The PDK used here is ASAP7 with modified .lib files: the timing, capacitance and power values were changed, while the .lef, .gds and wire RC files are unchanged. All results below are for the modified .lib, and differ from what the original PDK gives.

## src/rtl/axi_lite_pkg.sv

```systemverilog
// rtl/axi_lite_pkg.sv - shared types for the AXI4-Lite register file (macro AXIL_REGFILE_SLVERR_EN)
package axi_lite_pkg;

    typedef enum logic [1:0] {
        RESP_OKAY   = 2'b00,
        RESP_SLVERR = 2'b10
    } resp_t;

    typedef enum logic {
        WR_IDLE,
        WR_RESP
    } wr_state_t;

    typedef enum logic {
        RD_IDLE,
        RD_DATA
    } rd_state_t;

`ifdef AXIL_REGFILE_SLVERR_EN
    localparam resp_t OOR_RESP = RESP_SLVERR;
`else
    // Out-of-range accesses are still dropped / read as zero, just not flagged.
    localparam resp_t OOR_RESP = RESP_OKAY;
`endif

endpackage

```

## src/rtl/axil_regfile_decode.sv

```systemverilog
// rtl/axil_regfile_decode.sv - combinational byte-address to register-index decode
module axil_regfile_decode
    import axi_lite_pkg::*;
#(
    parameter int                    ADDR_WIDTH = 32,
    parameter int                    NUM_REGS   = 16,
    parameter logic [ADDR_WIDTH-1:0] BASE_ADDR  = 32'h0000_0000,
    parameter int                    IDX_WIDTH  = $clog2(NUM_REGS)
) (
    input  logic [ADDR_WIDTH-1:0] addr,
    output logic [IDX_WIDTH-1:0]  index,
    output logic                  in_range
);

    localparam logic [ADDR_WIDTH-1:0] SPAN = ADDR_WIDTH'(NUM_REGS * 4);

    logic [ADDR_WIDTH-1:0] offset;

    assign offset   = addr - BASE_ADDR;
    // Comparing the offset avoids overflow of BASE_ADDR + SPAN at the top of the map.
    assign in_range = (addr >= BASE_ADDR) && (offset < SPAN);
    assign index    = offset[IDX_WIDTH+1:2];

endmodule

```

## src/rtl/axi_lite_regfile_slave.sv

```systemverilog
// rtl/axi_lite_regfile_slave.sv - AXI4-Lite register bank target with flat sideband view
// Out-of-range response code selected by macro AXIL_REGFILE_SLVERR_EN.
module axi_lite_regfile_slave
    import axi_lite_pkg::*;
#(
    parameter int                    ADDR_WIDTH = 32,
    parameter int                    DATA_WIDTH = 32,
    parameter int                    NUM_REGS   = 16,
    parameter logic [ADDR_WIDTH-1:0] BASE_ADDR  = 32'h0000_0000
) (
    input  logic                           aclk,
    input  logic                           areset,
    input  logic [ADDR_WIDTH-1:0]          awaddr,
    input  logic                           awvalid,
    output logic                           awready,
    input  logic [DATA_WIDTH-1:0]          wdata,
    input  logic [DATA_WIDTH/8-1:0]        wstrb,
    input  logic                           wvalid,
    output logic                           wready,
    output logic [1:0]                     bresp,
    output logic                           bvalid,
    input  logic                           bready,
    input  logic [ADDR_WIDTH-1:0]          araddr,
    input  logic                           arvalid,
    output logic                           arready,
    output logic [DATA_WIDTH-1:0]          rdata,
    output logic [1:0]                     rresp,
    output logic                           rvalid,
    input  logic                           rready,
    output logic [NUM_REGS*DATA_WIDTH-1:0] reg_q
);

    localparam int IDXW  = $clog2(NUM_REGS);
    localparam int STRBW = DATA_WIDTH / 8;

    logic [DATA_WIDTH-1:0] regs_q [NUM_REGS];
    logic [DATA_WIDTH-1:0] regs_d [NUM_REGS];

    // ---------------- write channel ----------------
    wr_state_t             wr_state_q, wr_state_d;
    logic                  aw_held_q, aw_held_d;
    logic                  w_held_q, w_held_d;
    logic                  awready_q, awready_d;
    logic                  wready_q, wready_d;
    logic                  bvalid_q, bvalid_d;
    resp_t                 bresp_q, bresp_d;
    logic [ADDR_WIDTH-1:0] awaddr_q, awaddr_d;
    logic [DATA_WIDTH-1:0] wdata_q, wdata_d;
    logic [STRBW-1:0]      wstrb_q, wstrb_d;

    logic                  aw_hs, w_hs;
    logic [ADDR_WIDTH-1:0] aw_eff;
    logic [DATA_WIDTH-1:0] wdata_eff;
    logic [STRBW-1:0]      wstrb_eff;
    logic [IDXW-1:0]       wr_idx;
    logic                  wr_in_range;

    assign aw_hs     = awvalid & awready_q;
    assign w_hs      = wvalid & wready_q;
    // A payload arriving this cycle is used directly so a same-cycle AW+W commits at once.
    assign aw_eff    = aw_hs ? awaddr : awaddr_q;
    assign wdata_eff = w_hs ? wdata : wdata_q;
    assign wstrb_eff = w_hs ? wstrb : wstrb_q;

    axil_regfile_decode #(
        .ADDR_WIDTH (ADDR_WIDTH),
        .NUM_REGS   (NUM_REGS),
        .BASE_ADDR  (BASE_ADDR),
        .IDX_WIDTH  (IDXW)
    ) u_wr_decode (
        .addr     (aw_eff),
        .index    (wr_idx),
        .in_range (wr_in_range)
    );

    always_comb begin
        wr_state_d = wr_state_q;
        aw_held_d  = aw_held_q;
        w_held_d   = w_held_q;
        awready_d  = awready_q;
        wready_d   = wready_q;
        bvalid_d   = bvalid_q;
        bresp_d    = bresp_q;
        awaddr_d   = awaddr_q;
        wdata_d    = wdata_q;
        wstrb_d    = wstrb_q;
        for (int i = 0; i < NUM_REGS; i++) begin
            regs_d[i] = regs_q[i];
        end
        case (wr_state_q)
            WR_IDLE: begin
                if (aw_hs) begin
                    awaddr_d  = awaddr;
                    aw_held_d = 1'b1;
                end
                if (w_hs) begin
                    wdata_d  = wdata;
                    wstrb_d  = wstrb;
                    w_held_d = 1'b1;
                end
                if (aw_held_d && w_held_d) begin
                    wr_state_d = WR_RESP;
                    aw_held_d  = 1'b0;
                    w_held_d   = 1'b0;
                    awready_d  = 1'b0;
                    wready_d   = 1'b0;
                    bvalid_d   = 1'b1;
                    if (wr_in_range) begin
                        bresp_d = RESP_OKAY;
                        for (int b = 0; b < STRBW; b++) begin
                            if (wstrb_eff[b]) begin
                                regs_d[wr_idx][b*8 +: 8] = wdata_eff[b*8 +: 8];
                            end
                        end
                    end else begin
                        bresp_d = OOR_RESP;
                    end
                end else begin
                    awready_d = !aw_held_d;
                    wready_d  = !w_held_d;
                end
            end
            WR_RESP: begin
                if (bready) begin
                    wr_state_d = WR_IDLE;
                    bvalid_d   = 1'b0;
                    awready_d  = 1'b1;
                    wready_d   = 1'b1;
                end
            end
            default: wr_state_d = WR_IDLE;
        endcase
    end

    always_ff @(posedge aclk or posedge areset) begin
        if (areset) begin
            wr_state_q <= WR_IDLE;
            aw_held_q  <= 1'b0;
            w_held_q   <= 1'b0;
            awready_q  <= 1'b0;
            wready_q   <= 1'b0;
            bvalid_q   <= 1'b0;
            bresp_q    <= RESP_OKAY;
            awaddr_q   <= '0;
            wdata_q    <= '0;
            wstrb_q    <= '0;
            for (int i = 0; i < NUM_REGS; i++) begin
                regs_q[i] <= '0;
            end
        end else begin
            wr_state_q <= wr_state_d;
            aw_held_q  <= aw_held_d;
            w_held_q   <= w_held_d;
            awready_q  <= awready_d;
            wready_q   <= wready_d;
            bvalid_q   <= bvalid_d;
            bresp_q    <= bresp_d;
            awaddr_q   <= awaddr_d;
            wdata_q    <= wdata_d;
            wstrb_q    <= wstrb_d;
            for (int i = 0; i < NUM_REGS; i++) begin
                regs_q[i] <= regs_d[i];
            end
        end
    end

    // ---------------- read channel ----------------
    rd_state_t             rd_state_q, rd_state_d;
    logic                  arready_q, arready_d;
    logic                  rvalid_q, rvalid_d;
    resp_t                 rresp_q, rresp_d;
    logic [DATA_WIDTH-1:0] rdata_q, rdata_d;
    logic [IDXW-1:0]       rd_idx;
    logic                  rd_in_range;

    axil_regfile_decode #(
        .ADDR_WIDTH (ADDR_WIDTH),
        .NUM_REGS   (NUM_REGS),
        .BASE_ADDR  (BASE_ADDR),
        .IDX_WIDTH  (IDXW)
    ) u_rd_decode (
        .addr     (araddr),
        .index    (rd_idx),
        .in_range (rd_in_range)
    );

    always_comb begin
        rd_state_d = rd_state_q;
        arready_d  = arready_q;
        rvalid_d   = rvalid_q;
        rresp_d    = rresp_q;
        rdata_d    = rdata_q;
        case (rd_state_q)
            RD_IDLE: begin
                // Reads sample regs_q, so a same-edge write is not yet visible.
                if (arvalid && arready_q) begin
                    rd_state_d = RD_DATA;
                    arready_d  = 1'b0;
                    rvalid_d   = 1'b1;
                    rdata_d    = rd_in_range ? regs_q[rd_idx] : '0;
                    rresp_d    = rd_in_range ? RESP_OKAY : OOR_RESP;
                end else begin
                    arready_d = 1'b1;
                end
            end
            RD_DATA: begin
                if (rready) begin
                    rd_state_d = RD_IDLE;
                    rvalid_d   = 1'b0;
                    arready_d  = 1'b1;
                end
            end
            default: rd_state_d = RD_IDLE;
        endcase
    end

    always_ff @(posedge aclk or posedge areset) begin
        if (areset) begin
            rd_state_q <= RD_IDLE;
            arready_q  <= 1'b0;
            rvalid_q   <= 1'b0;
            rresp_q    <= RESP_OKAY;
            rdata_q    <= '0;
        end else begin
            rd_state_q <= rd_state_d;
            arready_q  <= arready_d;
            rvalid_q   <= rvalid_d;
            rresp_q    <= rresp_d;
            rdata_q    <= rdata_d;
        end
    end

    assign awready = awready_q;
    assign wready  = wready_q;
    assign bvalid  = bvalid_q;
    assign bresp   = bresp_q;
    assign arready = arready_q;
    assign rvalid  = rvalid_q;
    assign rresp   = rresp_q;
    assign rdata   = rdata_q;

    for (genvar g = 0; g < NUM_REGS; g++) begin : g_flat
        assign reg_q[g*DATA_WIDTH +: DATA_WIDTH] = regs_q[g];
    end

endmodule
```

## config.mk

```make
export PLATFORM = asap7
export DESIGN_NAME = axi_lite_regfile_slave
export DESIGN_NICKNAME = d
export VERILOG_FILES = /design/src/rtl/axi_lite_pkg.sv /design/src/rtl/axil_regfile_decode.sv /design/src/rtl/axi_lite_regfile_slave.sv
export SDC_FILE = /design/constraint.sdc
export NUM_CORES = 1
export LEC_CHECK = 0
export ABC_AREA = 0
export BC_NLDM_LIB_FILES = /design/modified/asap7sc7p5t_AO_RVT_FF_nldm_211120.lib /design/modified/asap7sc7p5t_INVBUF_RVT_FF_nldm_220122.lib /design/modified/asap7sc7p5t_OA_RVT_FF_nldm_211120.lib /design/modified/asap7sc7p5t_SIMPLE_RVT_FF_nldm_211120.lib /design/modified/asap7sc7p5t_SEQ_RVT_FF_nldm_220123.lib
export BUFFER_PORTS_ARGS = -buffer_cell BUFx4_ASAP7_75t_R
export CORE_MARGIN = 1
export CORE_UTILIZATION = 30
export CORNER = BC
export DETAILED_ROUTE_END_ITERATION = 16
export PLACE_DENSITY = 0.51
export SLEW_MARGIN = 20
export SYNTH_ARGS = -nofsm -noshare
export SYNTH_HDL_FRONTEND = slang
export SYNTH_HIERARCHICAL = 1
export SYNTH_MINIMUM_KEEP_SIZE = 0
export SYNTH_SLANG_ARGS = --single-unit
```

## constraint.sdc

```tcl
# times in ps, capacitances in fF
create_clock -name aclk -period 1140 [get_ports aclk]
set_input_delay 57 -clock aclk [delete_from_list [all_inputs] [get_ports aclk]]
set_output_delay 57 -clock aclk [all_outputs]
set_load 0.5 [all_outputs]
```

## asap7_excerpts/config.mk

```make
# Some lines of asap7/config.mk
# A value set with ?= is a default, which the design's own settings replace.
export DONT_USE_CELLS          = *x1p*_ASAP7* *xp*_ASAP7*
export DONT_USE_CELLS          += SDF* ICG*
export MIN_ROUTING_LAYER       ?= M2
export MIN_CLK_ROUTING_LAYER   ?= M4
export MAX_ROUTING_LAYER       ?= M7
```

## asap7_excerpts/tech.lef

```lef
# Some lines of asap7/lef/asap7_tech_1x_201209.lef
LAYER M1
  TYPE ROUTING ;
  DIRECTION VERTICAL ;
  PITCH 0.036 ;
  WIDTH 0.018 ;
END M1
LAYER M2
  TYPE ROUTING ;
  DIRECTION HORIZONTAL ;
  WIDTH 0.018 ;
  PITCH 0.045 0.036 ;
END M2
LAYER M3
  TYPE ROUTING ;
  DIRECTION VERTICAL ;
  PITCH 0.036 ;
  WIDTH 0.018 ;
END M3
LAYER M4
  TYPE ROUTING ;
  DIRECTION HORIZONTAL ;
  PITCH 0.048 ;
  WIDTH 0.024 ;
END M4
LAYER M5
  TYPE ROUTING ;
  DIRECTION VERTICAL ;
  PITCH 0.048 ;
  WIDTH 0.024 ;
END M5
LAYER M6
  TYPE ROUTING ;
  DIRECTION HORIZONTAL ;
  PITCH 0.064 ;
  WIDTH 0.032 ;
END M6
LAYER M7
  TYPE ROUTING ;
  DIRECTION VERTICAL ;
  PITCH 0.064 ;
  WIDTH 0.032 ;
  TYPE ROUTING ;
  DIRECTION VERTICAL ;
END M7
# Some lines of asap7/lef/asap7sc7p5t_28_R_1x_220121a.lef
SITE asap7sc7p5t
  CLASS CORE ;
  SIZE 0.054 BY 0.270 ;
END asap7sc7p5t
```

## asap7_excerpts/setRC.tcl

```tcl
# Some lines of asap7/setRC.tcl
# Resistance in kohm and capacitance in fF, per um of wire. Final timing uses extracted values instead.
set_layer_rc -layer M2 -resistance 4.62311E-02 -capacitance 1.84542E-01
set_layer_rc -layer M3 -resistance 3.63251E-02 -capacitance 1.53955E-01
set_layer_rc -layer M4 -resistance 2.03083E-02 -capacitance 1.89434E-01
set_layer_rc -layer M5 -resistance 1.93005E-02 -capacitance 1.71593E-01
set_layer_rc -layer M6 -resistance 1.18619E-02 -capacitance 1.76146E-01
set_layer_rc -layer M7 -resistance 1.25311E-02 -capacitance 1.47030E-01
set_wire_rc -signal -resistance 3.23151E-02 -capacitance 1.73323E-01
set_wire_rc -clock -resistance 5.13971E-02 -capacitance 1.44549E-01
```

## asap7_excerpts/modified/cells.lib

```liberty
/* modified .lib: these are not the original PDK's values */
/* Excerpt of the modified library that the flow read. Cells: for some kinds of gate, the type with
   the most instances after synthesis of run 1. Some cells of the worst setup path after layout of
   run 1 are included. Some of that path's arcs have their delay table, with only the index points
   near the path's slews and loads. Of an arc's conditions, only those that set its delay on the
   path are kept. The other tables are samples, cut to their first index points. All files have the
   units and conditions of the first. Everything else is left out. */
/* /design/modified/asap7sc7p5t_AO_RVT_FF_nldm_211120.lib (modified) */
library (asap7sc7p5t_AO_RVT_FF_nldm_211120) {
  delay_model : table_lookup;
  capacitive_load_unit (1,ff);
  leakage_power_unit : "1pW";
  time_unit : "1ps";
  voltage_unit : "1V";
  nom_voltage : 0.77;
  lu_table_template (delay_template_7x7_x1) {
    variable_1 : input_net_transition;
    variable_2 : total_output_net_capacitance;
  }
  power_lut_template (power_template_7x7_x1) {
    variable_1 : input_transition_time;
    variable_2 : total_output_net_capacitance;
  }
  cell (AO21x1_ASAP7_75t_R) {
    area : 0.08748;
    leakage_power () {
      value : 51.6695;
    }
    pin (Y) {
      direction : output;
      function : "(A1 * A2) + (B)";
      timing () {
        related_pin : "B";
        timing_sense : positive_unate;
        timing_type : combinational;
        when : "(!A1 * A2)";
        cell_fall (delay_template_7x7_x1) {
          index_1 ("10, 20");
          index_2 ("0.72, 1.44");
          values ( \
            "9.1774, 10.4227", \
            "10.3679, 11.6255" \
          );
        }
      }
      internal_power () {
        related_pin : "B";
        when : "(!A1 * !A2)";
        rise_power (power_template_7x7_x1) {
          index_1 ("5, 10, 20");
          index_2 ("0.72, 1.44");
          values ( \
            "0.129546, 0.13564", \
            "0.123325, 0.12834", \
            "0.119683, 0.124229" \
          );
        }
      }
    }
    pin (A1) {
      direction : input;
      capacitance : 0.533207;
    }
    pin (A2) {
      direction : input;
      capacitance : 0.545389;
    }
    pin (B) {
      direction : input;
      capacitance : 0.545638;
    }
  }
}
/* /design/modified/asap7sc7p5t_INVBUF_RVT_FF_nldm_220122.lib (modified) */
library (asap7sc7p5t_INVBUF_RVT_FF_nldm_211120) {
  lu_table_template (delay_template_7x7_x1) {
    variable_1 : input_net_transition;
    variable_2 : total_output_net_capacitance;
  }
  cell (BUFx2_ASAP7_75t_R) {
    area : 0.0729;
    leakage_power () {
      value : 75.6714;
    }
    pin (Y) {
      direction : output;
      function : "A";
      timing () {
        related_pin : "A";
        timing_sense : positive_unate;
        timing_type : combinational;
        cell_rise (delay_template_7x7_x1) {
          index_1 ("5, 10");
          index_2 ("1.44, 2.88");
          values ( \
            "7.57147, 8.93602", \
            "8.48125, 9.84232" \
          );
        }
      }
    }
    pin (A) {
      direction : input;
      capacitance : 0.594353;
    }
  }
  cell (INVx1_ASAP7_75t_R) {
    area : 0.04374;
    leakage_power () {
      value : 32.29;
    }
    pin (Y) {
      direction : output;
      function : "!A";
    }
    pin (A) {
      direction : input;
      capacitance : 0.608507;
    }
  }
  cell (INVx3_ASAP7_75t_R) {
    area : 0.0729;
    pin (Y) {
      direction : output;
      function : "!A";
      timing () {
        related_pin : "A";
        timing_sense : negative_unate;
        timing_type : combinational;
        cell_rise (delay_template_7x7_x1) {
          index_1 ("20, 40");
          index_2 ("2.88, 5.76");
          values ( \
            "8.52365, 11.7224", \
            "11.3949, 15.6993" \
          );
        }
      }
    }
    pin (A) {
      direction : input;
      capacitance : 1.74391;
    }
  }
}
/* /design/modified/asap7sc7p5t_OA_RVT_FF_nldm_211120.lib (modified) */
library (asap7sc7p5t_OA_RVT_FF_nldm_211120) {
  lu_table_template (delay_template_7x7_x1) {
    variable_1 : input_net_transition;
    variable_2 : total_output_net_capacitance;
  }
  power_lut_template (power_template_7x7_x1) {
    variable_1 : input_transition_time;
    variable_2 : total_output_net_capacitance;
  }
  cell (OA21x2_ASAP7_75t_R) {
    area : 0.10206;
    leakage_power () {
      value : 107.738;
    }
    pin (Y) {
      direction : output;
      function : "(A1 * B) + (A2 * B)";
      timing () {
        related_pin : "A2";
        timing_sense : positive_unate;
        timing_type : combinational;
        cell_fall (delay_template_7x7_x1) {
          index_1 ("20, 40, 80");
          index_2 ("1.44, 2.88");
          values ( \
            "14.2628, 15.9015", \
            "17.4055, 19.1124", \
            "21.942, 23.7337" \
          );
        }
      }
      internal_power () {
        related_pin : "B";
        when : "(!A1 * A2)";
        rise_power (power_template_7x7_x1) {
          index_1 ("5, 10, 20");
          index_2 ("1.44, 2.88, 5.76");
          values ( \
            "0.170247, 0.178126, 0.186905", \
            "0.165621, 0.172977, 0.182223", \
            "0.161892, 0.167155, 0.170398" \
          );
        }
      }
    }
    pin (A1) {
      direction : input;
      capacitance : 0.599806;
    }
    pin (A2) {
      direction : input;
      capacitance : 0.629035;
    }
    pin (B) {
      direction : input;
      capacitance : 0.617231;
    }
  }
}
/* /design/modified/asap7sc7p5t_SIMPLE_RVT_FF_nldm_211120.lib (modified) */
library (asap7sc7p5t_SIMPLE_RVT_FF_nldm_250407) {
  lu_table_template (delay_template_7x7) {
    variable_1 : input_net_transition;
    variable_2 : total_output_net_capacitance;
  }
  cell (AND3x1_ASAP7_75t_R) {
    area : 0.08748;
    cell_leakage_power : 39.979;
    leakage_power () {
      value : 39.979;
    }
    pin (Y) {
      direction : output;
      function : "(A * B * C)";
    }
    pin (A) {
      direction : input;
      capacitance : 0.659855;
    }
    pin (B) {
      direction : input;
      capacitance : 0.618571;
    }
    pin (C) {
      direction : input;
      capacitance : 0.651871;
    }
  }
  cell (AND4x1_ASAP7_75t_R) {
    area : 0.10206;
    pin (Y) {
      direction : output;
      function : "(A * B * C * D)";
      timing () {
        related_pin : "A";
        timing_sense : positive_unate;
        timing_type : combinational;
        cell_rise (delay_template_7x7) {
          index_1 ("40, 80, 160");
          index_2 ("23.04, 46.08");
          values ( \
            "65.8277, 110.512", \
            "70.1721, 114.885", \
            "76.1216, 121.142" \
          );
        }
      }
    }
    pin (A) {
      direction : input;
      capacitance : 0.664166;
    }
    pin (B) {
      direction : input;
      capacitance : 0.619998;
    }
    pin (C) {
      direction : input;
      capacitance : 0.618232;
    }
    pin (D) {
      direction : input;
      capacitance : 0.636357;
    }
  }
  cell (NAND2x1_ASAP7_75t_R) {
    area : 0.08748;
    cell_leakage_power : 68.6414;
    leakage_power () {
      value : 68.6414;
    }
    pin (Y) {
      direction : output;
      function : "(!A) + (!B)";
      timing () {
        related_pin : "B";
        timing_sense : negative_unate;
        timing_type : combinational;
        cell_fall (delay_template_7x7) {
          index_1 ("160, 320");
          index_2 ("5.76, 11.52");
          values ( \
            "21.7586, 33.4183", \
            "26.2013, 41.9263" \
          );
        }
      }
    }
    pin (A) {
      direction : input;
      capacitance : 0.938713;
    }
    pin (B) {
      direction : input;
      capacitance : 0.940078;
    }
  }
  cell (NOR2x1_ASAP7_75t_R) {
    area : 0.08748;
    cell_leakage_power : 31.1936;
    leakage_power () {
      value : 31.1936;
    }
    pin (Y) {
      direction : output;
      function : "(!A * !B)";
    }
    pin (A) {
      direction : input;
      capacitance : 1.02407;
    }
    pin (B) {
      direction : input;
      capacitance : 1.03794;
    }
  }
  cell (NOR3x1_ASAP7_75t_R) {
    area : 0.16038;
    pin (Y) {
      direction : output;
      function : "(!A * !B * !C)";
      timing () {
        related_pin : "B";
        timing_sense : negative_unate;
        timing_type : combinational;
        cell_rise (delay_template_7x7) {
          index_1 ("10, 20");
          index_2 ("11.52, 23.04");
          values ( \
            "20.7346, 37.1531", \
            "22.0787, 38.5083" \
          );
        }
      }
    }
    pin (A) {
      direction : input;
      capacitance : 1.34912;
    }
    pin (B) {
      direction : input;
      capacitance : 1.3127;
    }
    pin (C) {
      direction : input;
      capacitance : 1.27577;
    }
  }
  cell (OR4x1_ASAP7_75t_R) {
    area : 0.10206;
    cell_leakage_power : 45.0715;
    leakage_power () {
      value : 45.0715;
    }
    pin (Y) {
      direction : output;
      function : "(A) + (B) + (C) + (D)";
    }
    pin (A) {
      direction : input;
      capacitance : 0.56496;
    }
    pin (B) {
      direction : input;
      capacitance : 0.527735;
    }
    pin (C) {
      direction : input;
      capacitance : 0.526607;
    }
    pin (D) {
      direction : input;
      capacitance : 0.542181;
    }
  }
  cell (OR5x1_ASAP7_75t_R) {
    area : 0.11664;
    pin (Y) {
      direction : output;
      function : "(A) + (B) + (C) + (D) + (E)";
      timing () {
        related_pin : "E";
        timing_sense : positive_unate;
        timing_type : combinational;
        cell_fall (delay_template_7x7) {
          index_1 ("5, 10");
          index_2 ("1.44, 2.88");
          values ( \
            "20.1164, 23.1043", \
            "20.5964, 23.5907" \
          );
        }
      }
    }
    pin (A) {
      direction : input;
      capacitance : 0.487912;
    }
    pin (B) {
      direction : input;
      capacitance : 0.449331;
    }
    pin (C) {
      direction : input;
      capacitance : 0.447608;
    }
    pin (D) {
      direction : input;
      capacitance : 0.447957;
    }
    pin (E) {
      direction : input;
      capacitance : 0.483018;
    }
  }
  cell (TIEHIx1_ASAP7_75t_R) {
    area : 0.04374;
    cell_leakage_power : 0.467017;
    leakage_power () {
      value : 0.467017;
    }
    pin (H) {
      direction : output;
      function : "1";
    }
  }
}
/* /design/modified/asap7sc7p5t_SEQ_RVT_FF_nldm_220123.lib (modified) */
library (asap7sc7p5t_SEQ_RVT_FF_nldm_220123) {
  lu_table_template (delay_template_7x7) {
    variable_1 : input_net_transition;
    variable_2 : total_output_net_capacitance;
  }
  power_lut_template (passive_power_template_7x1) {
    variable_1 : input_transition_time;
  }
  cell (DFFASRHQNx1_ASAP7_75t_R) {
    area : 0.37908;
    leakage_power () {
      value : 85.802;
    }
    pin (QN) {
      direction : output;
      function : "IQN";
      timing () {
        related_pin : "CLK";
        timing_sense : non_unate;
        timing_type : rising_edge;
        cell_fall (delay_template_7x7) {
          index_1 ("5, 10, 20");
          index_2 ("1.44, 2.88, 5.76");
          values ( \
            "29.9261, 34.5999, 41.7285", \
            "31.0636, 35.7379, 42.8644", \
            "33.1327, 37.8133, 44.9402" \
          );
        }
      }
    }
    pin (CLK) {
      direction : input;
      capacitance : 0.518247;
      internal_power () {
        when : "(!D * !RESETN * !SETN * !QN)";
        rise_power (passive_power_template_7x1) {
          index_1 ("5, 10, 20");
          values ( \
            "0.277635, 0.273618, 0.269727" \
          );
        }
      }
    }
    pin (D) {
      direction : input;
      capacitance : 0.642132;
    }
    pin (RESETN) {
      direction : input;
      capacitance : 0.826996;
    }
    pin (SETN) {
      direction : input;
      capacitance : 1.19939;
    }
    ff (IQN,IQNN) {
      clear : "!SETN";
      clocked_on : "CLK";
      next_state : "!D";
      preset : "!RESETN";
    }
  }
}
```

Results with the modified .lib:
Word level (Yosys, flattened, before mapping). Cells that the tools add are included.

Flip-flop bits (word level): 621. Output and inout port bits: 553. Input bits: 107. Logic and storage cells: 111.

Multiplexer cells: 58. Equality and inequality tests: 4. Reductions and logical operators: 9. Magnitude comparators: 5. Bitwise gates (word level): 6.

Operators with widths (count): 2-to-1 mux 512 bit (13); bitwise mux 512 bit (4); demux 32 bit (select 4 bit) (4); 2-to-1 mux 32 bit (6); binary-select mux 32 bit (select 4 bit) (1); < comparator 32 x 7 -> 1 bit (second input constant) (2); 2-to-1 mux 24 bit (1); 2-to-1 mux 1 bit (19); 2-to-1 mux 16 bit (1); case mux 1 bit (2 select lines) (7); >= comparator 5 bit (second input constant) (2); inverter 4 -> 5 bit (2); 2-to-1 mux 8 bit (1); != test 2 bit (second input constant) (4); AND reduction 2 bit (3); < comparator 5 x 1 -> 1 bit (second input constant) (1); 2-to-1 mux 4 bit (1); logical AND 1 bit (3); AND reduction 3 bit (1); AND 1 bit (2); zero test 1 bit (2); inverter 1 bit (2).

Depth between registers and ports, before layout. Gate-level depths: netlist of run 1.

Depth after elaboration: 24. Gate-level depth with buffers: 15. Mapped depth without buffers: 10.

Hierarchy. Netlist of run 1, hierarchy kept.

Modules (own cells, without submodules): axi_lite_regfile_slave (cells each 3677, area an instance 502.952 um2, sequential area each 235.409 um2, times used 1); axil_regfile_decode (cells each 13, area an instance 1.254 um2, sequential area each 0.000 um2, times used 2).

Worst setup path after synthesis of run 1. Ideal clock, no wire load.

Kind: input-to-reg. From: input port awvalid. To: register regs_q, in the netlist reg_q[370]. Setup slack: 900.2 ps. Buffers on the path: 4. Stages on the path: 13. Required time: 1129.3 ps. Arrival time: 229.1 ps. Library setup time: 10.7 ps. Cell sequence: AND2x2 > BUFx2 > BUFx2 > NOR2x1 > AO21x1 > OR4x1 > OR5x1 > NOR3x1 > BUFx2 > AND5x2 > BUFx6f > AO21x1 > OA21x2.

Elaborated cells on any way between the ends: 33. Classes of those cells: 3 x order compare; 25 x mux; 2 x bitwise; 3 x reduce/logical.

RTL lines: start: declaration (RTL line axi_lite_regfile_slave.sv:14) `input logic awvalid,`; AND 1 bit (RTL line axi_lite_regfile_slave.sv:58) `assign aw_hs = awvalid & awready_q;`; 2-to-1 mux 32 bit; via aw_eff[24] (RTL line axi_lite_regfile_slave.sv:52) `logic [ADDR_WIDTH-1:0] aw_eff;`; < comparator 32 x 7 -> 1 bit (RTL line axil_regfile_decode.sv:21) `assign in_range = (addr >= BASE_ADDR) && (offset < SPAN);`; via wr_in_range (RTL line axi_lite_regfile_slave.sv:56) `logic wr_in_range;`; AND reduction 3 bit (no line); end signal: indexed assignment (RTL line axi_lite_regfile_slave.sv:162) `regs_q[i] <= regs_d[i];`; end: declaration (RTL line axi_lite_regfile_slave.sv:36) `logic [DATA_WIDTH-1:0] regs_q [NUM_REGS];`.

The timed path passes the listed nets, and every way through them passes these cells. The select of a mux whose other input is x is not followed. A chain may end at the register's enable or synchronous reset.

Final worst setup path of run 1.
From: register awready_q (netlist: awready). To: register regs_q, in the netlist reg_q[422].

Elaborated cells on any way between the ends: 33. Classes of those cells: 3 x order compare; 25 x mux; 2 x bitwise; 3 x reduce/logical.

RTL lines: start: declaration (RTL line axi_lite_regfile_slave.sv:43) `logic awready_q, awready_d;`; start signal: assignment (RTL line axi_lite_regfile_slave.sv:154) `awready_q <= awready_d;`; AND 1 bit (RTL line axi_lite_regfile_slave.sv:58); 2-to-1 mux 32 bit; via aw_eff[24] (RTL line axi_lite_regfile_slave.sv:52); < comparator 32 x 7 -> 1 bit (RTL line axil_regfile_decode.sv:21); via wr_in_range (RTL line axi_lite_regfile_slave.sv:56); AND reduction 3 bit (no line).

The timed path passes the listed nets, and every way through them passes these cells. The select of a mux whose other input is x is not followed.

Use of the excerpt's cells after synthesis of run 1.
Instances and area: AO21x1 (count 648, total area 56.687 um2); DFFASRHQNx1 (count 621, total area 235.409 um2); INVx1 (count 573, total area 25.063 um2); AND3x1 (count 275, total area 24.057 um2); OA21x2 (count 258, total area 26.331 um2); BUFx2 (count 235, total area 17.132 um2); NOR2x1 (count 153, total area 13.384 um2); NAND2x1 (count 49, total area 4.287 um2); AND4x1 (count 16, total area 1.633 um2); OR4x1 (count 10, total area 1.021 um2); NOR3x1 (count 2, total area 0.321 um2); OR5x1 (count 2, total area 0.233 um2); INVx3 (count 1, total area 0.073 um2); TIEHIx1 (count 1, total area 0.044 um2); types not in the excerpt (17) (count 859, total area 99.786 um2); total (count 3703, total area 505.459 um2).

Cell delays on the worst setup path of the routed design of run 1. Loads are pin plus wire capacitance. Wire resistance can move a delay away from a plain table lookup.

Kind: reg-to-reg. Clock arrival at the launching flip-flop: 45.2 ps.

Arcs: DFFASRHQNx1 (timing arc CLK -> QN, edges rise -> fall, wire delay to the input 0.0 ps, slew at the input 9.4 ps, output load 2.93 fF, cell delay 35.6 ps, arrival at the output 80.8 ps); INVx3 (timing arc A -> Y, edges fall -> rise, wire delay to the input 0.2 ps, slew at the input 20.3 ps, output load 2.98 fF, cell delay 8.5 ps, arrival at the output 89.6 ps); AND2x2 (timing arc A -> Y, edges rise -> rise, wire delay to the input 0.5 ps, slew at the input 10.7 ps, output load 53.79 fF, cell delay 49.0 ps, arrival at the output 139.1 ps); NOR2x1 (timing arc B -> Y, edges rise -> fall, wire delay to the input 29.2 ps, slew at the input 159.9 ps, output load 0.59 fF, cell delay 9.5 ps, arrival at the output 177.8 ps); AO21x1 (timing arc B -> Y, edges fall -> fall, wire delay to the input 0.0 ps, slew at the input 13.4 ps, output load 0.65 fF, cell delay 9.4 ps, arrival at the output 187.3 ps); OR4x1 (timing arc D -> Y, edges fall -> fall, wire delay to the input 0.1 ps, slew at the input 5.6 ps, output load 1.20 fF, cell delay 15.9 ps, arrival at the output 203.2 ps); OR5x1 (timing arc E -> Y, edges fall -> fall, wire delay to the input 0.2 ps, slew at the input 7.3 ps, output load 1.78 fF, cell delay 20.9 ps, arrival at the output 224.4 ps); NOR3x1 (timing arc B -> Y, edges fall -> rise, wire delay to the input 0.3 ps, slew at the input 10.2 ps, output load 15.00 fF, cell delay 21.0 ps, arrival at the output 245.7 ps); AND4x1 (timing arc A -> Y, edges rise -> rise, wire delay to the input 8.4 ps, slew at the input 61.3 ps, output load 37.63 fF, cell delay 74.1 ps, arrival at the output 328.1 ps); NAND2x1 (timing arc B -> Y, edges rise -> fall, wire delay to the input 31.2 ps, slew at the input 209.3 ps, output load 7.99 fF, cell delay 27.1 ps, arrival at the output 386.4 ps); OA21x2 (timing arc A2 -> Y, edges fall -> fall, wire delay to the input 1.6 ps, slew at the input 44.9 ps, output load 0.75 fF, cell delay 17.1 ps, arrival at the output 405.2 ps).

Arrival time: 405.2 ps. Required time: 1178.6 ps. Setup slack: 773.4 ps.

Results with the modified .lib:
==> results of run 1 <==
[cells in the final DEF, fill, tap and decap left out, types with 6 or more instances in the layout]
master         n
DFFASRHQNx1  619
AO21x1       644
NOR2x1       149
AND2x2       264
NAND2x2       20
OR3x1          9
BUFx2          6
OAI21x1        6
NAND2x1       49
AND4x1        12
BUFx3         13
AO211x2       32
OR4x1         10
BUFx4        651
BUFx16f       43
BUFx8         13
BUFx12         9
INVx1        571
OA22x2       128
AND3x1       275
AOI21x1      322
TIEHIx1      619
BUFx6f         7
OA21x2       258
[layer usage]
| metal | wire length [um] | GRT usage |
|---|---|---|
| M2 | 7320 | 0.277 |
| M3 | 7920 | 0.205 |
| M4 | 1840 | 0.0370 |
| M5 | 481 | 0.0186 |
| M6 | 0 | 0 |
| M7 | 0 | 0 |
[worst max path at each step]
stage | start | endpoint | cells past startpoint
after floorplan | areset | arready | 1
after global placement | awvalid | reg_q[419] | 10
after detailed placement | awvalid | reg_q[419] | 10
after CTS | awready | reg_q[423] | 10
after global routing | awready | reg_q[422] | 10
final | awready | reg_q[422] | 10
[through the flow]
stage | cell area, sq um | power, uW | instances | setup WS (ps) | hold WS [ps]
after floorplan | 531 | 1160 | 4314 | 517 | 26.7
after global placement | 587 | 1220 | 5061 | 764 | 27.8
after detailed placement | 588 | 1220 | 5065 | 763 | 27.9
after CTS | 605 | 1850 | 5132 | 782 | 9.36
after global routing | 607 | 1910 | 5138 | 757 | 11.3
final | 607 | 1850 | 5138 | 773 | 16.3
[flip-flops by register name, summed over array words and instances (netlist names)]
register and flops:
reg_q 512, rdata 32, wdata_q 32, awaddr_q 30, wstrb_q 4, arready 1, aw_held_q 1, awready 1
bvalid 1, rd_state_q 1, rvalid 1, w_held_q 1, wr_state_q 1, wready 1
[final cells by class]
class / instances / area share
sequential: 619 / 0.387
multi-input combinational: 2194 / 0.363
timing repair buffer: 681 / 0.118
tie: 623 / 0.0449
inverter: 576 / 0.0419
clock buffer: 61 / 0.0257
tap: 378 / 0.0182
clock inverter: 6 / 0.00135
[power by group]
part | internal, uW | switching (uW)
registers | 554 | 42.6
clock network | 307 | 321
logic | 175 | 449
==> flow_summary.json, run 1 <==
{
  "slew_violations": 0,
  "cp_cell_sequence": "INVx3 > AND2x2 > NOR2x1 > AO21x1 > OR4x1 > OR5x1 > NOR3x1 > AND4x1 > NAND2x1 > OA21x2",
  "insertedDiodeCount": 0,
  "reg2reg_from": "awready",
  "criticalPathCategory": "reg -> reg",
  "regToRegSetupSlack_ps": 773,
  "crit_path_max_fanout": 60,
  "worstReg2RegEnd": "reg_q[422]",
  "cts.path.max_buffers": 3,
  "insertion_delay_ps": 47,
  "post-route-period-util": 0.322,
  "crit_slowest_cell": "AND4x1",
  "dr.first_iter.drc_count": 824,
  "die_h_um": 43.0,
  "critPathArrivalTime_ps": 405,
  "max-cap-violations": 0,
  "hold_depth": 2,
  "min-delay-start": "rready",
  "post-route-drc-count": 0,
  "drt_first_pass_iters": 5,
  "grt_pass1_wl_mm": 24.2,
  "grt_overflow_total": 0,
  "syn_inst": 3693,
  "max_stage_delay_ps": 74,
  "num_vias": 39900,
  "regArea_sq_um": 235,
  "htree_levels": 2,
  "cts_buffers": 37,
  "grt_pass1_vias": 33300,
  "rows": 151,
  "clkTransAtPathRegs_ps": 10,
  "initial_core_util": 0.302,
  "routed_via_density": 7.77,
  "cp_top_family": "simple AND/OR/NAND/NOR gates",
  "hold_class": "in -> reg",
  "finalSetupTns_ps": 0,
  "final.setup_skew_ps": 6.54,
  "die_w_um": 43.0,
  "grt_max_degree": 144,
  "holdPathEnd": "rd_state_q",
  "routedWlPerCell_um": 3.42,
  "nets": 4839,
  "crit_buf_inv": 1,
  "gp_routability_congestion": 0.590,
  "powerDensity_mw_per_mm2": 3050,
  "drive_above_1_share": 0.308,
  "ir_drop_mv": 1.74,
  "grt_usage": 0.109,
  "postCtsSetupBuffers": 0,
  "dp.final_hpwl_mm": 12.8,
  "cts_root_buf": "BUFx8",
  "cts_sinks": 619,
  "fillCellCount": 8336,
  "area_growth_pct": 20.3,
  "cp.required_ps": 1179,
  "status": "finished, final reports clean",
  "cts_resized": 0,
  "multiInputGateArea_sq_um": 220,
  "dieArea_sq_mm": 0.00185,
  "hold_viol": 0,
  "wl_mm": 17.6,
  "crit_path_end_kind": "flop",
  "max_freq_mhz": 2730,
  "yosys_warnings": 34,
  "cts_tree": "done",
  "io_buffers": 651,
  "ant_nets": 0,
  "worstMarginPinSlew_ps": 262,
  "coreArea_sq_mm": 0.00167,
  "cp-start-kind": "flop",
  "reg2reg_depth": 10,
  "setup_viol": 0,
  "p_leak_uw": 0.281,
  "fin_crit_ps": 367,
  "pin_count": 660,
  "syn-cell-area_sq_um": 504,
  "max_slew_margin": 0.182,
  "cts-hold-fix-buffers": 0,
  "rsz0062_at_grt": "false",
  "fin_util": 0.363,
  "syn_avg_cell_area_sq_um": 0.136
}
Note: power is estimated with default switching activity, not from simulation.
==> inputs of run 2 (changes only) <==
Settings changed: PLACE_DENSITY 0.51 to 0.5.
Clock period 1140 ps to 381 ps, I/O delays scaled along.
Results with the modified .lib:
==> run 2 against run 1 <==
- non-clock buffer count rose by 339
- critical path depth increased by 1
- hold slack worse by 13 ps
- fmax grew 23%
- power rose to 3.1 times the previous value
- combinational power grew to 3.3 times the previous value
- sequential share of layout area is 1.5 points lower
- largest power group is now combinational cells
==> flow_summary.json, run 2 (same netlist as run 1, synthesis figures left out) <==
{
  "crit_slowest_cell": "AND4x1",
  "cp_cell_sequence": "INVx3 > AND2x2 > NOR2x1 > AO21x1 > OR4x1 > OR5x1 > NOR3x1 > AND4x1 > BUFx3 > NAND2x1 > OA21x2",
  "dieArea_sq_mm": 0.00185,
  "rsz0062_at_grt": "false",
  "grt_pass1_wl_mm": 24.7,
  "gp_routability_congestion": 0.598,
  "cts_root_buf": "BUFx8",
  "worstMarginPinSlew_ps": 263,
  "cts_buffers": 37,
  "p_sw_uw": 2510,
  "die_h_um": 43.0,
  "netSwitchingFraction": 0.438,
  "critPathArrivalTime_ps": 339,
  "hold_class": "in -> async",
  "layout_commonest_cell": "BUFx4",
  "setup_viol": 0,
  "powerDensity_mw_per_mm2": 9070,
  "status": "finished, final reports clean",
  "insertion_delay_ps": 47,
  "postCtsSetupBuffers": 0,
  "p_int_uw": 3220,
  "dp_worst_setup_slack_ps": 95.9,
  "final.setup_skew_ps": 8.30,
  "combPwrFrac": 0.363,
  "cp-start-kind": "flop",
  "final.setup.worst_slack_ps": 82.0,
  "fillCellCount": 8490,
  "rows": 151,
  "nets": 5178,
  "finalSetupTns_ps": 0,
  "routed_via_density": 7.55,
  "drt_first_pass_iters": 4,
  "hold_ws_ps": 3.66,
  "pwr-share-clk": 0.326,
  "grt_max_degree": 197,
  "cts_tree": "done",
  "grt_pass1_vias": 34900,
  "htree_levels": 2,
  "post-route-drc-count": 0,
  "slew_violations": 0,
  "crit_path_end_kind": "flop",
  "total_power_uw": 5730,
  "routedWlPerCell_um": 3.23,
  "max-cap-violations": 0,
  "io_buffers": 651,
  "wl_mm": 17.7,
  "ir_drop_mv": 4.01,
  "max_stage_delay_ps": 54,
  "final_cell_mix": "BUFx4, AO21x1, DFFASRHQNx1, TIEHIx1, INVx1",
  "grt_overflow_total": 0,
  "crit_path_max_fanout": 35,
  "num_vias": 41300,
  "largest_reg_flops": 512,
  "post-route-period-util": 0.785,
  "initial_core_util": 0.302,
  "dr.first_iter.drc_count": 923,
  "hold_viol": 0,
  "max_slew_margin": 0.180,
  "criticalPathCategory": "reg -> reg",
  "cts.path.max_buffers": 3,
  "fin_crit_ps": 299,
  "cp.required_ps": 421,
  "max_freq_mhz": 3340,
  "die_w_um": 43.0,
  "p_leak_uw": 0.295,
  "grt_usage": 0.111,
  "ant_nets": 0,
  "cts_sinks": 619,
  "dp.final_hpwl_mm": 13.0,
  "coreArea_sq_mm": 0.00167,
  "clkTransAtPathRegs_ps": 11,
  "insertedDiodeCount": 0,
  "seqPwrFrac": 0.312,
  "pin_count": 660,
  "drive_above_1_share": 0.354,
  "area_growth_pct": 25.3
}
[run 2: cell type report]
cell class	instances	area (sq um)	area share
Tap cell	378	11.0	0.0175
Timing Repair Buffer	1020	96.5	0.153
Multi-Input combinational cell	2194	220	0.349
Sequential cell	619	235	0.372
Tie cell	623	27.3	0.0431
Clock inverter	8	1.44	0.00229
Inverter	576	25.5	0.0404
Clock buffer	58	15.0	0.0238
[run 2: critical path: cells and delay by family, from the launching register on]
kind	cells	cell delay, ps
compound gates	2	24
buf+inv	2	29
flops	1	36
simple gates	7	166
[run 2: what timing repair did]
| item | in CTS | in global routing |
|---|---|---|
| hold endpoints to repair | 128 | 4 |
| hold buffers | 306 | 2 |
| gates resized for setup | 0 | 0 |
[run 2: final timing paths]
| check | startpoint | to | slack (ps) | cells past startpoint |
|---|---|---|---|---|
| setup / recovery | awready | reg_q[323] | 82 | 11 |
| hold / removal | areset | awready | 4 | 6 |
| setup reg to reg | awready | reg_q[323] | 82 | 11 |
| hold reg to reg | w_held_q | w_held_q | 28 | 1 |
| max in group asynchronous | areset | reg_q[498] | 194 | 9 |
| min in group aclk | awaddr[30] | awaddr_q[30] | 9 | 6 |
[run 2: layer usage]
metal / vias to the layer above / wire, um / GRT usage
M1: 14300 / - / -
M2: 23900 / 7380 / 0.282
M3: 2665 / 7960 / 0.207
M4: 469 / 1880 / 0.0378
M5: 4 / 484 / 0.0189
M6: 4 / 0 / 0
M7: - / 6 / 0
[run 2: through the flow]
| stage | area, sq um | utilization | cells |
|---|---|---|---|
| 2_1_floorplan | 531 | - | 4314 |
| 3_3_place_gp | 590 | 0.354 | 5095 |
| 3_5_place_dp | 592 | 0.354 | 5099 |
| 4_1_cts | 630 | 0.378 | 5471 |
| 5_1_grt | 632 | 0.378 | 5476 |
| 6_report | 632 | 0.378 | 5476 |
[run 2: power by group through the flow]
stage,logic [uW],registers (uW),clock network [uW]
2_1_floorplan,1650,1810,0
3_3_place_gp,1850,1810,0
3_5_place_dp,1860,1810,0
4_1_cts,2050,1790,1880
5_1_grt,2170,1790,1950
6_report,2080,1790,1870
==> inputs of run 3 (changes only) <==
Clock period 381 ps to 300 ps, I/O delays scaled along.
Results with the modified .lib:
==> run 3 against run 2 <==
- power rose by 28%
- critical path depth is 1 higher
- hold slack improved by 2.2 ps
- sequential power increased by 27%
- combinational power is 28% higher
- critical path type unchanged
- largest power group unchanged
- global-route usage up 0.15 points
- final cell count is 0.60% higher
- sequential share of layout area is 0.072 points lower
==> flow_summary.json, run 3 (same netlist as run 1, synthesis figures left out) <==
{
  "seqPwrFrac": 0.309,
  "worstMarginPinSlew_ps": 188,
  "pwr-share-clk": 0.327,
  "routed_via_density": 7.53,
  "max_slew_margin": 0.411,
  "drt_first_pass_iters": 4,
  "cts_tree": "done",
  "criticalPathCategory": "reg -> reg",
  "clkTransAtPathRegs_ps": 10,
  "worstReg2RegEnd": "reg_q[305]",
  "grt_pass1_vias": 35700,
  "wl_mm": 17.9,
  "grt_usage": 0.112,
  "initial_core_util": 0.302,
  "reg2reg_depth": 12,
  "p_sw_uw": 3220,
  "routedWlPerCell_um": 3.24,
  "largest_reg_flops": 512,
  "layout_commonest_cell": "BUFx4",
  "reg2reg_from": "awready",
  "hold_viol": 0,
  "insertedDiodeCount": 0,
  "cp-endpoint": "reg_q[305]",
  "netSwitchingFraction": 0.439,
  "min-delay-start": "wdata[1]",
  "coreArea_sq_mm": 0.00167,
  "p_int_uw": 4110,
  "htree_levels": 2,
  "p_leak_uw": 0.295,
  "hold_class": "in -> reg",
  "ir_drop_mv": 5.67,
  "io_buffers": 651,
  "powerDensity_mw_per_mm2": 11600,
  "slew_violations": 0,
  "grt_overflow_total": 0,
  "die_h_um": 43.0,
  "die_w_um": 43.0,
  "insertion_delay_ps": 46,
  "status": "finished, final reports clean",
  "dieArea_sq_mm": 0.00185,
  "grt_pass1_wl_mm": 25.0,
  "post-route-period-util": 0.888,
  "max-cap-violations": 0,
  "nets": 5210,
  "critical_path.startpoint": "awready",
  "num_vias": 41500,
  "critPathArrivalTime_ps": 297,
  "rows": 151,
  "cts_root_buf": "BUFx8",
  "cp.required_ps": 331,
  "grt_max_degree": 86,
  "combPwrFrac": 0.364,
  "cp-start-kind": "flop",
  "pin_count": 660,
  "max_freq_mhz": 3750,
  "post-route-drc-count": 0,
  "setup_viol": 0,
  "dr.first_iter.drc_count": 996,
  "rsz0062_at_grt": "false",
  "gp_routability_congestion": 0.605,
  "final_cell_mix": "BUFx4, AO21x1, DFFASRHQNx1, TIEHIx1, INVx1",
  "crit_path_end_kind": "flop",
  "fillCellCount": 8589,
  "final_cells": 5509,
  "regToRegSetupSlack_ps": 33,
  "cts.path.max_buffers": 3,
  "cts_sinks": 619,
  "cts_resized": 0,
  "crit_path_max_fanout": 17,
  "dp.final_hpwl_mm": 13.4,
  "fin_crit_ps": 267,
  "place_inst": 5126,
  "finalSetupTns_ps": 0,
  "final.setup_skew_ps": 7.42,
  "area_growth_pct": 25.6,
  "ant_nets": 0,
  "cts_buffers": 38,
  "drive_above_1_share": 0.358
}
[run 3: cell types whose count changed in the layout (fill, tap and decap cells not counted), sizes merged]
cell	change
INV	+3
CKINVDC	-1
BUF	+31
[run 3: worst min-delay path by stage]
stage	to	slack [ps]	cells past startpoint
2_1_floorplan	rd_state_q	11	1
3_3_place_gp	rd_state_q	22	2
3_5_place_dp	rd_state_q	22	2
4_1_cts	wdata_q[1]	0.006	6
5_1_grt	wdata_q[1]	1	6
6_report	wdata_q[1]	6	6
[run 3: timing repair]
action                                 in CTS  in global routing
setup buffers                               0                  0
hold buffers                              315                  0
endpoints found under the hold margin     188                  0
[run 3: stage by stage]
step | utilization | worst slack (ps) | total power (uW) | hold slack (ps) | cell area, sq um
final | 0.379 | 33.5 | 7330 | 5.84 | 633
after global routing | 0.379 | 26.9 | 7560 | 1.19 | 633
after CTS | 0.379 | 40.5 | 7320 | 0.00610 | 633
after detailed placement | 0.355 | 43.6 | 4690 | 21.7 | 593
after global placement | 0.355 | 45.2 | 4690 | 21.7 | 593
after floorplan | - | 3.03 | 4380 | 11.3 | 531
[run 3: power by group through the flow]
| stage | clock network [uW] | registers (uW) | logic [uW] |
|---|---|---|---|
| finish | 2390 | 2270 | 2670 |
| global route | 2500 | 2280 | 2790 |
| CTS | 2410 | 2270 | 2640 |
| detailed placement | 0 | 2300 | 2390 |
| global placement | 0 | 2300 | 2390 |
| floorplan | 0 | 2290 | 2090 |
[run 3: critical path, stage by stage, from the launching register on]
cell and delay, ps:
DFFASRHQNx1 36, INVx3 9, AND2x2 25, BUFx3 16, NOR2x1 4, AO21x1 9
OR4x1 15, OR3x1 13, NOR3x1 20, AND4x1 43, BUFx6f 14, AO21x1 9
OA21x2 10
[run 3: final cells by class]
class                           count  area [sq um]  area share
Sequential cell                   619           235       0.371
Tie cell                          623          27.3      0.0431
Tap cell                          378          11.0      0.0174
Inverter                          576          25.5      0.0403
Clock buffer                       58          15.2      0.0240
Multi-Input combinational cell   2194           220       0.348
Timing Repair Buffer             1051          97.6       0.154
Clock inverter                     10          1.44     0.00228
[run 3: routing by layer]
| metal | up-vias | wire length [um] | share of wire | global-route usage |
|---|---|---|---|---|
| M2 | 24000 | 7320 | 0.41 | 0.282 |
| M7 | - | 0 | 0 | 0 |
| M5 | 0 | 412 | 0.023 | 0.0163 |
| M6 | 0 | 0 | 0 | 0 |
| M1 | 14300 | - | - | - |
| M4 | 429 | 2020 | 0.11 | 0.0407 |
| M3 | 2724 | 8120 | 0.45 | 0.213 |
